==> src/rtl/approx_mul8_seq_pkg.sv <==
// Shared types and constants for the sequential 8x8 approximate multiplier.
// Holds the FSM state enum, datapath widths and the per-pass shift table.
// Pass k (k = cnt) multiplies one nibble pair and shifts the product left by pass_shift(k).
package approx_mul8_seq_pkg;

    typedef enum logic [1:0] {
        IDLE = 2'd0,
        MUL  = 2'd1,
        DONE = 2'd2
    } state_t;

    localparam int NIB_W = 4;
    localparam int OP_W  = 8;
    localparam int P_W   = 16;

    // Shift per pass, packed low pass first: {cnt3, cnt2, cnt1, cnt0} = {8, 4, 4, 0}
    localparam logic [15:0] PASS_SHIFT_TBL = {4'd8, 4'd4, 4'd4, 4'd0};

    function automatic logic [3:0] pass_shift(input logic [1:0] c);
        return PASS_SHIFT_TBL[{c, 2'b00} +: 4];
    endfunction

endpackage

==> src/rtl/approx_multiplier.sv <==
// 4x4 approximate unsigned multiplier, purely combinational.
// Ports: a, b (4-bit operands); p (8-bit product, declared [0:7], index 7 is the LSB).
// Approximation: the weight-2 column ORs its two partial products, so the carry is lost.
module approx_multiplier (
    input  logic [3:0] a,
    input  logic [3:0] b,
    output logic [0:7] p
);

    logic [7:0] sum;
    logic       col1;

    always_comb begin
        sum  = 8'd0;
        col1 = (a[1] & b[0]) | (a[0] & b[1]);
        for (int i = 0; i < 4; i++) begin
            for (int j = 0; j < 4; j++) begin
                if (i + j != 1) begin
                    sum = sum + ({7'd0, a[i] & b[j]} << (i + j));
                end
            end
        end
        sum = sum + {6'd0, col1, 1'b0};
    end

    // Positional assignment: sum[7] lands on p[0], sum[0] lands on p[7].
    assign p = sum;

endmodule

==> src/rtl/approx_mul8_seq.sv <==
// Sequential 8x8 approximate multiplier: four nibble passes through one shared 4x4 core.
// Ports: clk, rst (sync, active-high); in_valid/in_ready/a/b operand handshake;
//        out_valid/out_ready/p result handshake (p registered); busy = not IDLE.
// Latency: result valid 4 edges after accept; holds in DONE until out_ready.
module approx_mul8_seq
    import approx_mul8_seq_pkg::*;
#(
    parameter int LOW_EXACT = 0
) (
    input  logic        clk,
    input  logic        rst,
    input  logic        in_valid,
    output logic        in_ready,
    input  logic [7:0]  a,
    input  logic [7:0]  b,
    output logic        out_valid,
    input  logic        out_ready,
    output logic [15:0] p,
    output logic        busy
);

    state_t              state;
    logic [1:0]          cnt;
    logic [OP_W-1:0]     a_r;
    logic [OP_W-1:0]     b_r;
    logic [P_W-1:0]      acc;

    logic [NIB_W-1:0]    nib_a;
    logic [NIB_W-1:0]    nib_b;
    logic [0:7]          core_raw;
    logic [7:0]          core_prod;
    logic [7:0]          exact_prod;
    logic [7:0]          pass_prod;
    logic [P_W-1:0]      addend;
    logic [P_W-1:0]      acc_nxt;

    assign in_ready = (state == IDLE);
    assign busy     = (state != IDLE);

    // cnt[0] picks the high nibble of a, cnt[1] the high nibble of b.
    assign nib_a = cnt[0] ? a_r[7:4] : a_r[3:0];
    assign nib_b = cnt[1] ? b_r[7:4] : b_r[3:0];

    approx_multiplier u_core (
        .a (nib_a),
        .b (nib_b),
        .p (core_raw)
    );

    // Core output counts its LSB at index 7; flip into a [7:0] value.
    always_comb begin
        core_prod = 8'd0;
        for (int k = 0; k < 8; k++) begin
            core_prod[k] = core_raw[7-k];
        end
    end

    assign exact_prod = {4'd0, nib_a} * {4'd0, nib_b};
    assign pass_prod  = ((LOW_EXACT != 0) && (cnt == 2'd0)) ? exact_prod : core_prod;
    assign addend     = {8'd0, pass_prod} << pass_shift(cnt);
    assign acc_nxt    = acc + addend;   // wraps modulo 2^16

    always_ff @(posedge clk) begin
        if (rst) begin
            state     <= IDLE;
            cnt       <= 2'd0;
            a_r       <= '0;
            b_r       <= '0;
            acc       <= '0;
            p         <= '0;
            out_valid <= 1'b0;
        end else begin
            case (state)
                IDLE: begin
                    if (in_valid) begin
                        a_r   <= a;
                        b_r   <= b;
                        acc   <= '0;
                        cnt   <= 2'd0;
                        state <= MUL;
                    end
                end
                MUL: begin
                    acc <= acc_nxt;
                    cnt <= cnt + 2'd1;
                    if (cnt == 2'd3) begin
                        p         <= acc_nxt;
                        out_valid <= 1'b1;
                        state     <= DONE;
                    end
                end
                DONE: begin
                    if (out_ready) begin
                        out_valid <= 1'b0;
                        state     <= IDLE;
                    end
                end
                default: state <= IDLE;
            endcase
        end
    end

endmodule
==> config.mk <==
export PLATFORM = asap7
export DESIGN_NAME = approx_mul8_seq
export DESIGN_NICKNAME = d
export VERILOG_FILES = /design/src/rtl/approx_mul8_seq_pkg.sv /design/src/rtl/approx_multiplier.sv /design/src/rtl/approx_mul8_seq.sv
export SDC_FILE = /design/constraint.sdc
export NUM_CORES = 1
export LEC_CHECK = 0
export ABC_AREA = 1
export BUFFER_PORTS_ARGS = -buffer_cell BUFx2_ASAP7_75t_R
export CAP_MARGIN = 20
export CORE_MARGIN = 1.5
export CORE_UTILIZATION = 30
export CORNER = TC
export CTS_CLUSTER_DIAMETER = 25
export DETAILED_ROUTE_END_ITERATION = 8
export PLACE_DENSITY = 0.5
export SYNTH_ARGS = -nofsm -noshare
export SYNTH_HDL_FRONTEND = slang
export SYNTH_SLANG_ARGS = --single-unit
==> constraint.sdc <==
# times in ps, capacitances in fF
create_clock -name clk -period 710 [get_ports clk]
set_clock_uncertainty 5 [all_clocks]
set_input_delay 71 -clock clk [delete_from_list [all_inputs] [get_ports clk]]
set_output_delay 71 -clock clk [all_outputs]
set_load 0.5 [all_outputs]
; Yosys cells after proc, flatten, opt, wreduce, memory -nomap -nowiden
; Cells that the tools add are included.
[totals]
ff_bits = 53
latch_bits = 0
ramBits = 0
romBits = 0
word_cells = 70
mem_count = 0
[classes]
addsub = 16
n_mul = 0
div_mod_pow = 0
order_cmp = 0
eq_ne = 6
n_shift = 2
n_mux = 13
n_bitwise = 17
reduce_logical = 9
[op_table]
columns = operator, n
row1 = $add A8 B4 Y8, 4
row2 = $pmux W16 S2, 1
row3 = $add A8 B5 Y8, 3
row4 = $add A16 B16 Y16, 1
row5 = $add A8 B3 Y8, 2
row6 = $add A8 B6 Y8, 2
row7 = $and A1 B1 Y1, 16
row8 = $mux W16, 1
row9 = $shiftx A16 B5 Y4 const A, 1
row10 = $shl A8 B4 Y16, 1
row11 = $add A8 B2 Y8, 1
row12 = $add A8 B7 Y8, 1
row13 = $mux W2, 4
row14 = $mux W4, 2
row15 = $ne A2 B2 Y1 const B, 3
row16 = $pmux W2 S3, 1
row17 = $reduce_and A2 Y1, 3
row18 = $reduce_and A3 Y1, 2
row19 = $reduce_bool A2 Y1, 3
row20 = $add A1 B3 Y4, 1
row21 = $eq A2 B2 Y1 const B, 2
row22 = $pmux W2 S2, 1
row23 = $add A2 B1 Y2 const B, 1
row24 = $eq A2 B1 Y1 const B, 1
row25 = 4 further kinds, 5

; Logic depth before layout (Yosys ltp)
; Gate-level depths: netlist of run 1.
[depth]
depth_word = 19
ltp_mapped = 24
mapped_depth_nobuf = 23

; Hierarchy
; A second synthesis of run 1 with hierarchy kept.
[hier_totals]
hier_cells = 546
area_unflattened_um2 = 63.306
[modules_own_cells]
columns = module, n_inst, cells_per_inst, area_each_um2, seq_area_each_um2
row1 = approx_mul8_seq, 1, 486, 56.745, 15.455
row2 = approx_multiplier, 1, 60, 6.561, 0.000

; Worst setup path before layout of run 1
; Ideal clock, no wire load.
[synth_timing]
path_kind = register -> register
startpoint = reg cnt[1]
endpoint = reg acc[10]
setup_time_ps = 14.8
arrival_ps = 650.7
required_ps = 690.2
setup_slack_ps = 39.5
path_stages_with_launch = 21
path_buffers = 1
synth_period_minus_slack_ps = 670.5
path_cell_list = DFFHQNx1 -> BUFx6f -> OAI21x1 -> NOR2x1 -> FAx1 -> INVx1 -> NAND2x1 -> AOI21x1 -> INVx1 -> FAx1 -> AO22x1 -> AND2x2 -> AO21x1 -> INVx1 -> AOI21x1 -> NAND2x1 -> AOI21x1 -> AOI21x1 -> XOR2x1 -> AO21x1 -> AND2x4
[synth_between]
elab_chain_len = 19
elab_cells_between_ends = 36
classes_between = add/sub (15) / shift (2) / mux (2) / bitwise (17)
[synth_lines]
columns = item, line_no
row1 = start: declaration, approx_mul8_seq.sv:23  ; logic [1:0] cnt;
row2 = start signal: assignment, approx_mul8_seq.sv:85  ; cnt <= cnt + 2'd1;
row3 = $mux W4, approx_mul8_seq.sv:42  ; assign nib_b = cnt[1] ? b_r[7:4] : b_r[3:0];
row4 = $and A1 B1 Y1, approx_multiplier.sv:19  ; sum = sum + ({7'd0, a[i] & b[j]} << (i + j));
row5 = $add A1 B3 Y4, approx_multiplier.sv:19
row6 = $add A8 B4 Y8, approx_multiplier.sv:19
row7 = $add A8 B3 Y8, approx_multiplier.sv:19
row8 = $add A8 B4 Y8, approx_multiplier.sv:19
row9 = $add A8 B5 Y8, approx_multiplier.sv:19
row10 = $add A8 B3 Y8, approx_multiplier.sv:19
row11 = [3 not listed], --
row12 = $add A8 B4 Y8, approx_multiplier.sv:19
row13 = $add A8 B5 Y8, approx_multiplier.sv:19
row14 = $add A8 B6 Y8, approx_multiplier.sv:19
row15 = $add A8 B7 Y8, approx_multiplier.sv:19
row16 = $add A8 B2 Y8, approx_multiplier.sv:23  ; sum = sum + {6'd0, col1, 1'b0};
row17 = $shl A8 B4 Y16 (*), approx_mul8_seq.sv:60  ; assign addend = {8'd0, pass_prod} << pass_shift(cnt);
row18 = $add A16 B16 Y16 (*), approx_mul8_seq.sv:61  ; assign acc_nxt = acc + addend;
row19 = $pmux W16 S2 (*), approx_mul8_seq.sv:73  ; case (state)
row20 = end signal: assignment, approx_mul8_seq.sv:84  ; acc <= acc_nxt;
row21 = end: declaration, approx_mul8_seq.sv:26  ; logic [P_W-1:0] acc;
; Mark *: on every way between the ends. The rest lies on a longest branch, timed or not.
; A chain may end at the register's enable or synchronous reset.

; Worst setup path in the final report of run 1
[layout_timing]
startpoint = reg cnt[1]
endpoint = reg p[13]
[layout_between]
elab_chain_len = 18
elab_cells_between_ends = 37
classes_between = add/sub (15) / eq/ne (1) / shift (2) / mux (1) / bitwise (17) / reduce/logical (1)
[layout_lines]
columns = item, line_no
row1 = $mux W4, approx_mul8_seq.sv:42
row2 = $and A1 B1 Y1, approx_multiplier.sv:19
row3 = $add A1 B3 Y4, approx_multiplier.sv:19
row4 = $add A8 B4 Y8, approx_multiplier.sv:19
row5 = $add A8 B3 Y8, approx_multiplier.sv:19
row6 = $add A8 B4 Y8, approx_multiplier.sv:19
row7 = $add A8 B5 Y8, approx_multiplier.sv:19
row8 = $add A8 B3 Y8, approx_multiplier.sv:19
row9 = [2 not listed], --
row10 = $add A8 B6 Y8, approx_multiplier.sv:19
row11 = $add A8 B4 Y8, approx_multiplier.sv:19
row12 = $add A8 B5 Y8, approx_multiplier.sv:19
row13 = $add A8 B6 Y8, approx_multiplier.sv:19
row14 = $add A8 B7 Y8, approx_multiplier.sv:19
row15 = $add A8 B2 Y8, approx_multiplier.sv:23
row16 = $shl A8 B4 Y16, approx_mul8_seq.sv:60
row17 = $add A16 B16 Y16, approx_mul8_seq.sv:61
row18 = end signal: assignment, approx_mul8_seq.sv:87  ; p <= acc_nxt;
row19 = end: declaration, approx_mul8_seq.sv:18  ; output logic [15:0] p,
; Parallel ways exist; a longest one is shown, timed or not.

==> impl_results.md, run 1 <==
- Vias in the first global route: between 3000 and 4000
- Clk sink count: 53
- Post-route DRC: 0
- FF/Latch Area: around 15 um2
- Crit-path max FO: 8
- Relative slew slack: 0.2559
- Clock Power Share: 0.336
- Top delay family on crit path: adder cells
- CTS tree: done
- Final setup fails: 0
- Share of layout cells above drive strength 1: 0.3056
- Via Count: between 4000 and 5000
- Clock slew at reported path FFs: approximately 33 ps
- Placement Cell Area: ~66 um2
- Post-synth cell types: 36
- Die X: 17.32 um
- VDD IR max: 1.032 mV
- Setup CP Type: reg2reg
- Period utilization: 0.9365
- Die height: 17.32 um
- Post-synth top area share: 0.2512
- Leak: 0.06407 uW
- Hold Vio Cnt, Final: 0
- Diodes inserted: 0
- Initial Util: 0.3074
- Final Instance Area: 68.31 um2
- RSZ-0062 raised after global routing: false
- Dominant cell type by area after synthesis: DFFHQNx1
- Switch Pwr: 69.18 uW
- Bufs on Longest Clock Path: 2
- Synthesized instance count: approximately 540
- PD cells: around 3300 nW/um2
- Sequential Power Share: 0.419
- Drt pass-1 iters: 4
- Combinational share of power: 0.245
- Worst EP required: between 700 and 800 ps
- Syn nets: approximately 570
- P_int: ~150 uW
- Final Max Tran Viols: 0
- Sequential share of the synthesized area: 0.2512
- Number of H-tree levels: 2
- Highest Clock Rate: about 1500 MHz
- M4 WL: roughly 77 um
- M3 WL post-DR: around 570 um
- Final ANT Viol Nets: 0
- Layout fillers: about 1000
- CP dominant cell by count: NAND2x1
- Max-cap check violation count: 0
- Std cell rows: 52
- Sw frac: 0.3087
- Synth top area cells: DFFHQNx1 (25%), NAND2x1 (11%), INVx1 (7.5%)
- Maximum number of pins on one net before global-route repair: 38
- # port buffers: 38
- WL M2: approximately 510 um
- Post_cts resized: 0
- Worst Tran Pin Value: 238.1 ps
- Wire length of the first global-routing pass: just under 2000 um
- Final GP Congestion: around 0.52
- WL final: 1169 um
- Total GRT Usage: 0.04980
- Slowest-stage cell, CP: DFFHQNx1
- CP Launch Type: flop
- Multi-input logic area: between 30 and 40 um2
- TritonCTS Buffers: 5
- Setup TNS: 0 ps
- Total gr overflow: 0
- Synth Warn #: 1
- Core area: 200.2 um2
- Synth-to-layout area growth: 11.02%
- Path category of the worst min-delay check: in2reg
- Drt initial violations: between 50 and 60
- # IOs: 39
- Status: complete, no violations
- Die area: roughly 300 um2
- WP data arrival: a little over 700 ps
- Critical Path End Type: flop
- Average routed wire per standard cell: around 1.7 um
- Nets: about 600
- Crit-path max cell delay: approximately 81 ps
- Worst skew pair latency: between 60 and 70 ps
- Worst path cell trace: BUFx6f > INVx1 > NAND2x1 > NAND2x1 > NAND2x1 > NAND2x1 > NAND2x1 > XOR2x2 > FAx1 > INVx1 > NAND2x1 > FAx1 > FAx1 > OAI21x1 > MAJx2 > NAND3x1 > OAI21x1 > NAND2x1 > AOI21x1 > NOR2x1 > AOI21x1
- Fin crit period: 664.9 ps
- Number of synthesized register bits: 53
- Fin util: 0.3413
- Clock Tree Root: BUFx4
- Vias per inst: ~6.1
- CP bufs+invs: 3
- Final HPWL DP: between 900 and 1000 um
- Mapped cell area: approximately 62 um2
- Synth Area per Inst: between 0.1 and 0.15 um2
==> synth_stat cells <==
cell type and count:
INVx2 4, NOR3x1 1, AND3x1 5, OA21x2 18
XOR2x1 4, BUFx12f 1, NAND2x1 75, XNOR2x2 8
INVx3 1, BUFx2 14, AO21x2 2, AO21x1 20
OR3x1 5, AOI21x1 37, INVx1 105, NAND3x2 1
MAJx2 3, AND3x4 1, OAI22x1 1, FAx1 7
NOR2x2 11, OR2x2 1, AOI22x1 2, NAND2x2 16
OAI21x1 28, AOI211x1 2, NOR2x1 44, DFFHQNx1 53
XOR2x2 9, AND2x4 4, AO22x1 1, AND2x2 26
AO32x1 8, BUFx6f 2, NAND3x1 2, OA211x2 17
==> registers in the layout (all words and copies together), names as in the netlist <==
name,flops
b_r,8
acc,16
a_r,8
out_valid,1
cnt,2
state,2
p,16
==> cells by family (layout without fill, tap and decap cells) <==
family,count (synthesis),count (layout),share of synthesized area
AOI/OAI and AO/OA,136,136,0.2472
xor gates and xnor gates,21,21,0.05569
adders and majority gates,10,10,0.02962
buffers and inverters,127,164,0.1052
DFF,53,53,0.2512
and+or+nand+nor,192,192,0.3111
==> tightest hold or removal path, cell delays in order <==
cell and delay (ps):
BUFx2 15, AO21x1 18, AND2x2 18
==> final timing paths <==
path / startpoint / end / slack, ps / cells past startpoint
worst max-delay path: cnt[1] / p[13] / 45 / 21
worst max register to register: cnt[1] / p[13] / 45 / 21
worst min-delay path: a[4] / a_r[4] / 35 / 3
worst min register to register: p[14] / p[14] / 60 / 2
==> area by class of cell <==
| cell class | instances | share of cell area |
|---|---|---|
| clock buffer | 7 | 0.02028 |
| clock inverter | 1 | 0.005123 |
| inverter | 110 | 0.07172 |
| multi-input combinational | 359 | 0.5797 |
| sequential | 53 | 0.2263 |
| tap | 104 | 0.04440 |
| timing repair buffer | 46 | 0.05251 |
==> layout by cell type, fill, tap and decap left out, types with 2 or more instances in the layout <==
cell,netlist,layout
XNOR2x2,8,8
AO32x1,8,8
BUFx3,0,6
AO21x1,20,20
AOI22x1,2,2
MAJx2,3,3
BUFx6f,2,2
XOR2x2,9,9
INVx2,4,4
OR3x1,5,5
OA21x2,18,18
AOI211x1,2,2
OAI21x1,28,28
AND2x4,4,4
NAND2x2,16,16
AND3x1,5,5
NAND3x1,2,2
AND2x2,26,26
AO21x2,2,2
DFFHQNx1,53,53
BUFx4,0,5
XOR2x1,4,4
INVx1,105,105
OA211x2,17,17
NOR2x1,44,44
NOR2x2,11,11
BUFx2,14,38
BUFx24,0,2
NAND2x1,75,75
FAx1,7,7
AOI21x1,37,37
==> power groups by stage <==
stage          clock (uW)  sequential (uW)  combinational, uW
3_3_place_gp            0             97.9               54.7
5_1_grt              79.2             94.1               58.2
2_1_floorplan           0             97.3               48.8
3_5_place_dp            0             97.9               54.9
4_1_cts              76.7             94.0               55.0
6_report             75.3             93.9               54.9
==> metal layers <==
metal,vias to the layer above,part of all wire,track usage
M4,15,0.066,0.01499
M7,-,0,0
M3,138,0.49,0.09987
M1,1735,-,-
M2,2237,0.43,0.1183
M5,0,0.010,0.008000
M6,0,0,0
==> per-stage QoR <==
step,instances,total power [uW],hold WS [ps],setup WS (ps)
after floorplan,539,146.1,59.39,39.50
after global placement,671,152.6,61.32,24.24
after detailed placement,671,152.8,61.41,17.40
after CTS,679,225.7,32.96,13.61
after global routing,680,231.5,31.40,5.003
final,680,224.1,35.14,45.10
==> timing repair <==
action,in CTS,in global routing
endpoints found under the setup margin,0,12
setup buffers,0,1
hold buffers,0,0
Note: power is estimated with default switching activity, not from simulation.
==> run 2, diff against run 1 <==
Settings changed: RECOVER_POWER set to 50.
==> run 2 against run 1 <==
Sequential cell count unchanged. Maximum frequency unchanged. Clock power barely moved. Critical path depth unchanged. Non-clock buffer count is the same. Design area about the same. Wire length did not move. Cell count did not move. First-iteration DRC count stayed put. Die area unchanged.
==> impl_results.md, run 2 (synthesis results as in run 1) <==
- Via Count: 4125 (unchanged)
- Bufs on Longest Clock Path: 2 (unchanged)
- WP data arrival: 708 ps (about the same)
- Layout fillers: 995 (unchanged)
- Critical Path End Type: flop
- Share of layout cells above drive strength 1: 0.3056 (unchanged)
- Total gr overflow: 0 (unchanged)
- RR Startpoint: cnt[1]
- Final GP Congestion: 0.5230 (unchanged)
- # port buffers: 38 (unchanged)
- Hold Path Origin: a[4]
- Final WS setup: 45.10 ps (unchanged)
- Clock Tree Root: BUFx4
- Period utilization: 0.9365 (unchanged)
- Post-route DRC: 0 (unchanged)
- Number of H-tree levels: 2 (unchanged)
- Die area: 300.0 um2 (unchanged)
- VDD IR max: 1.032 mV (about the same)
- Nets: 602 (unchanged)
- M4 WL: 77 um (unchanged)
- Drt initial violations: 55 (unchanged)
- Worst EP required: 753 ps (about the same)
- RR Endpoint: p[13]
- Worst r2r path cells: 21 (unchanged)
- R2r setup slk: 45 ps (about the same)
- Crit-path max FO: 8 (unchanged)
- Vias per inst: 6.066 (unchanged)
- WHS Path Cells: 3 (unchanged)
- Core area: 200.2 um2 (unchanged)
- Drt pass-1 iters: 4 (unchanged)
- Final ANT Viol Nets: 0 (unchanged)
- Path category of the worst min-delay check: in2reg
- Worst Tran Pin Value: 238.1 ps (unchanged)
- Status: complete, no violations
- TritonCTS Buffers: 5 (unchanged)
- CP Launch Type: flop
- Clk sink count: 53 (unchanged)
- Final HPWL DP: 964.1 um (unchanged)
- Synth-to-layout area growth: 10.99% (about the same)
- Initial Util: 0.3074 (unchanged)
- Diodes inserted: 0 (unchanged)
- Setup CP Type: reg2reg
- Relative slew slack: 0.2559 (unchanged)
- Final Max Tran Viols: 0 (unchanged)
- Multi-input logic area: 39.60 um2 (unchanged)
- Total GRT Usage: 0.04980 (unchanged)
- Leak: 0.06404 uW (about the same)
- Clock slew at reported path FFs: 33 ps (about the same)
- Highest Clock Rate: 1504 MHz (unchanged)
- Hold Vio Cnt, Final: 0 (unchanged)
- Worst skew pair latency: 63 ps (about the same)
- Final setup fails: 0 (unchanged)
- Dpl ws: 17.40 ps (unchanged)
- Maximum number of pins on one net before global-route repair: 38 (unchanged)
- Most frequent cells in the layout: INVx1 (105), NAND2x1 (75), DFFHQNx1 (53)
- Fin crit period: 664.9 ps (unchanged)
- M3 WL post-DR: 571 um (unchanged)
- Std cell rows: 52 (unchanged)
- Max-cap check violation count: 0 (unchanged)
- WL final: 1169 um (unchanged)
- Die X: 17.32 um (unchanged)
- Die height: 17.32 um (unchanged)
- Average routed wire per standard cell: 1.719 um (unchanged)
- FF/Latch Area: 15.45 um2 (unchanged)
- WL M2: 507 um (unchanged)
- RSZ-0062 raised after global routing: false
- Most common cell after layout, fill and taps aside: INVx1
- Post-CTS Hold Buffers: 0 (unchanged)
- # IOs: 39 (unchanged)
- CTS tree: done
- Hold EP: a_r[4]
- Wire length of the first global-routing pass: 1963 um (unchanged)
- Largest regs: acc x16, p x16
- Vias in the first global route: 3947 (unchanged)
- PD cells: 3282 nW/um2 (about the same)
- Setup TNS: 0 ps (unchanged)
-- run 2: final cells by class --
| type | count | share of cell area |
|---|---|---|
| clock inverters | 1 | 0.005124 |
| flip-flops and latches | 53 | 0.2263 |
| well taps | 104 | 0.04441 |
| multi-input cells | 359 | 0.5798 |
| repair buffers | 46 | 0.05231 |
| inverters | 110 | 0.07173 |
| clock buffers | 7 | 0.02028 |
-- run 2: metrics by stage --
stage	util	area, um2	std cells	power (uW)	hold WS [ps]
6_report	0.3412	68.29	680	224.1	35.14
5_1_grt	0.3412	68.29	680	231.5	31.40
4_1_cts	0.3408	68.22	679	225.7	32.96
3_5_place_dp	0.3322	66.48	671	152.8	61.41
3_3_place_gp	0.3322	66.48	671	152.6	61.32
2_1_floorplan	-	61.53	539	146.1	59.39
-- run 2: what timing repair did --
| action | CTS | global route |
|---|---|---|
| setup buffers | 0 | 1 |
| setup endpoints to repair | 0 | 12 |
| resized for setup | 0 | 0 |
| endpoints found under the hold margin | 0 | 0 |
-- run 2: worst max-delay path: stages, from the launching register on --
cell and delay (ps):
DFFHQNx1 81, BUFx6f 35, INVx1 24, NAND2x1 15
NAND2x1 22, NAND2x1 18, NAND2x1 21, NAND2x1 12
XOR2x2 37, FAx1 61, INVx1 33, NAND2x1 19
FAx1 47, FAx1 44, OAI21x1 24, MAJx2 31
NAND3x1 16, OAI21x1 34, NAND2x1 16, AOI21x1 20
NOR2x1 17, AOI21x1 13
-- run 2: worst max-delay path by stage --
stage               startpoint      end  slack (ps)
floorplan               cnt[1]  acc[10]          40
global placement        cnt[1]    p[13]          24
detailed placement      cnt[1]    p[13]          17
CTS                     cnt[1]    p[13]          14
global route            cnt[1]    p[13]           5
finish                  cnt[1]    p[13]          45
-- run 2: routing by layer --
metal / part of all wire / vias up / global-route usage
M7: 0 / - / 0
M6: 0 / 0 / 0
M5: 0.010 / 0 / 0.008000
M4: 0.066 / 15 / 0.01499
M3: 0.49 / 138 / 0.09987
M2: 0.43 / 2237 / 0.1183
M1: - / 1735 / -
-- run 2: power breakdown --
group,switching [uW],leakage [uW],total [uW],internal (uW)
Combinational,34.0,0.0501,54.9,20.9
Clock,33.2,0.00221,75.3,42.1
Sequential,2.03,0.0117,93.9,91.9
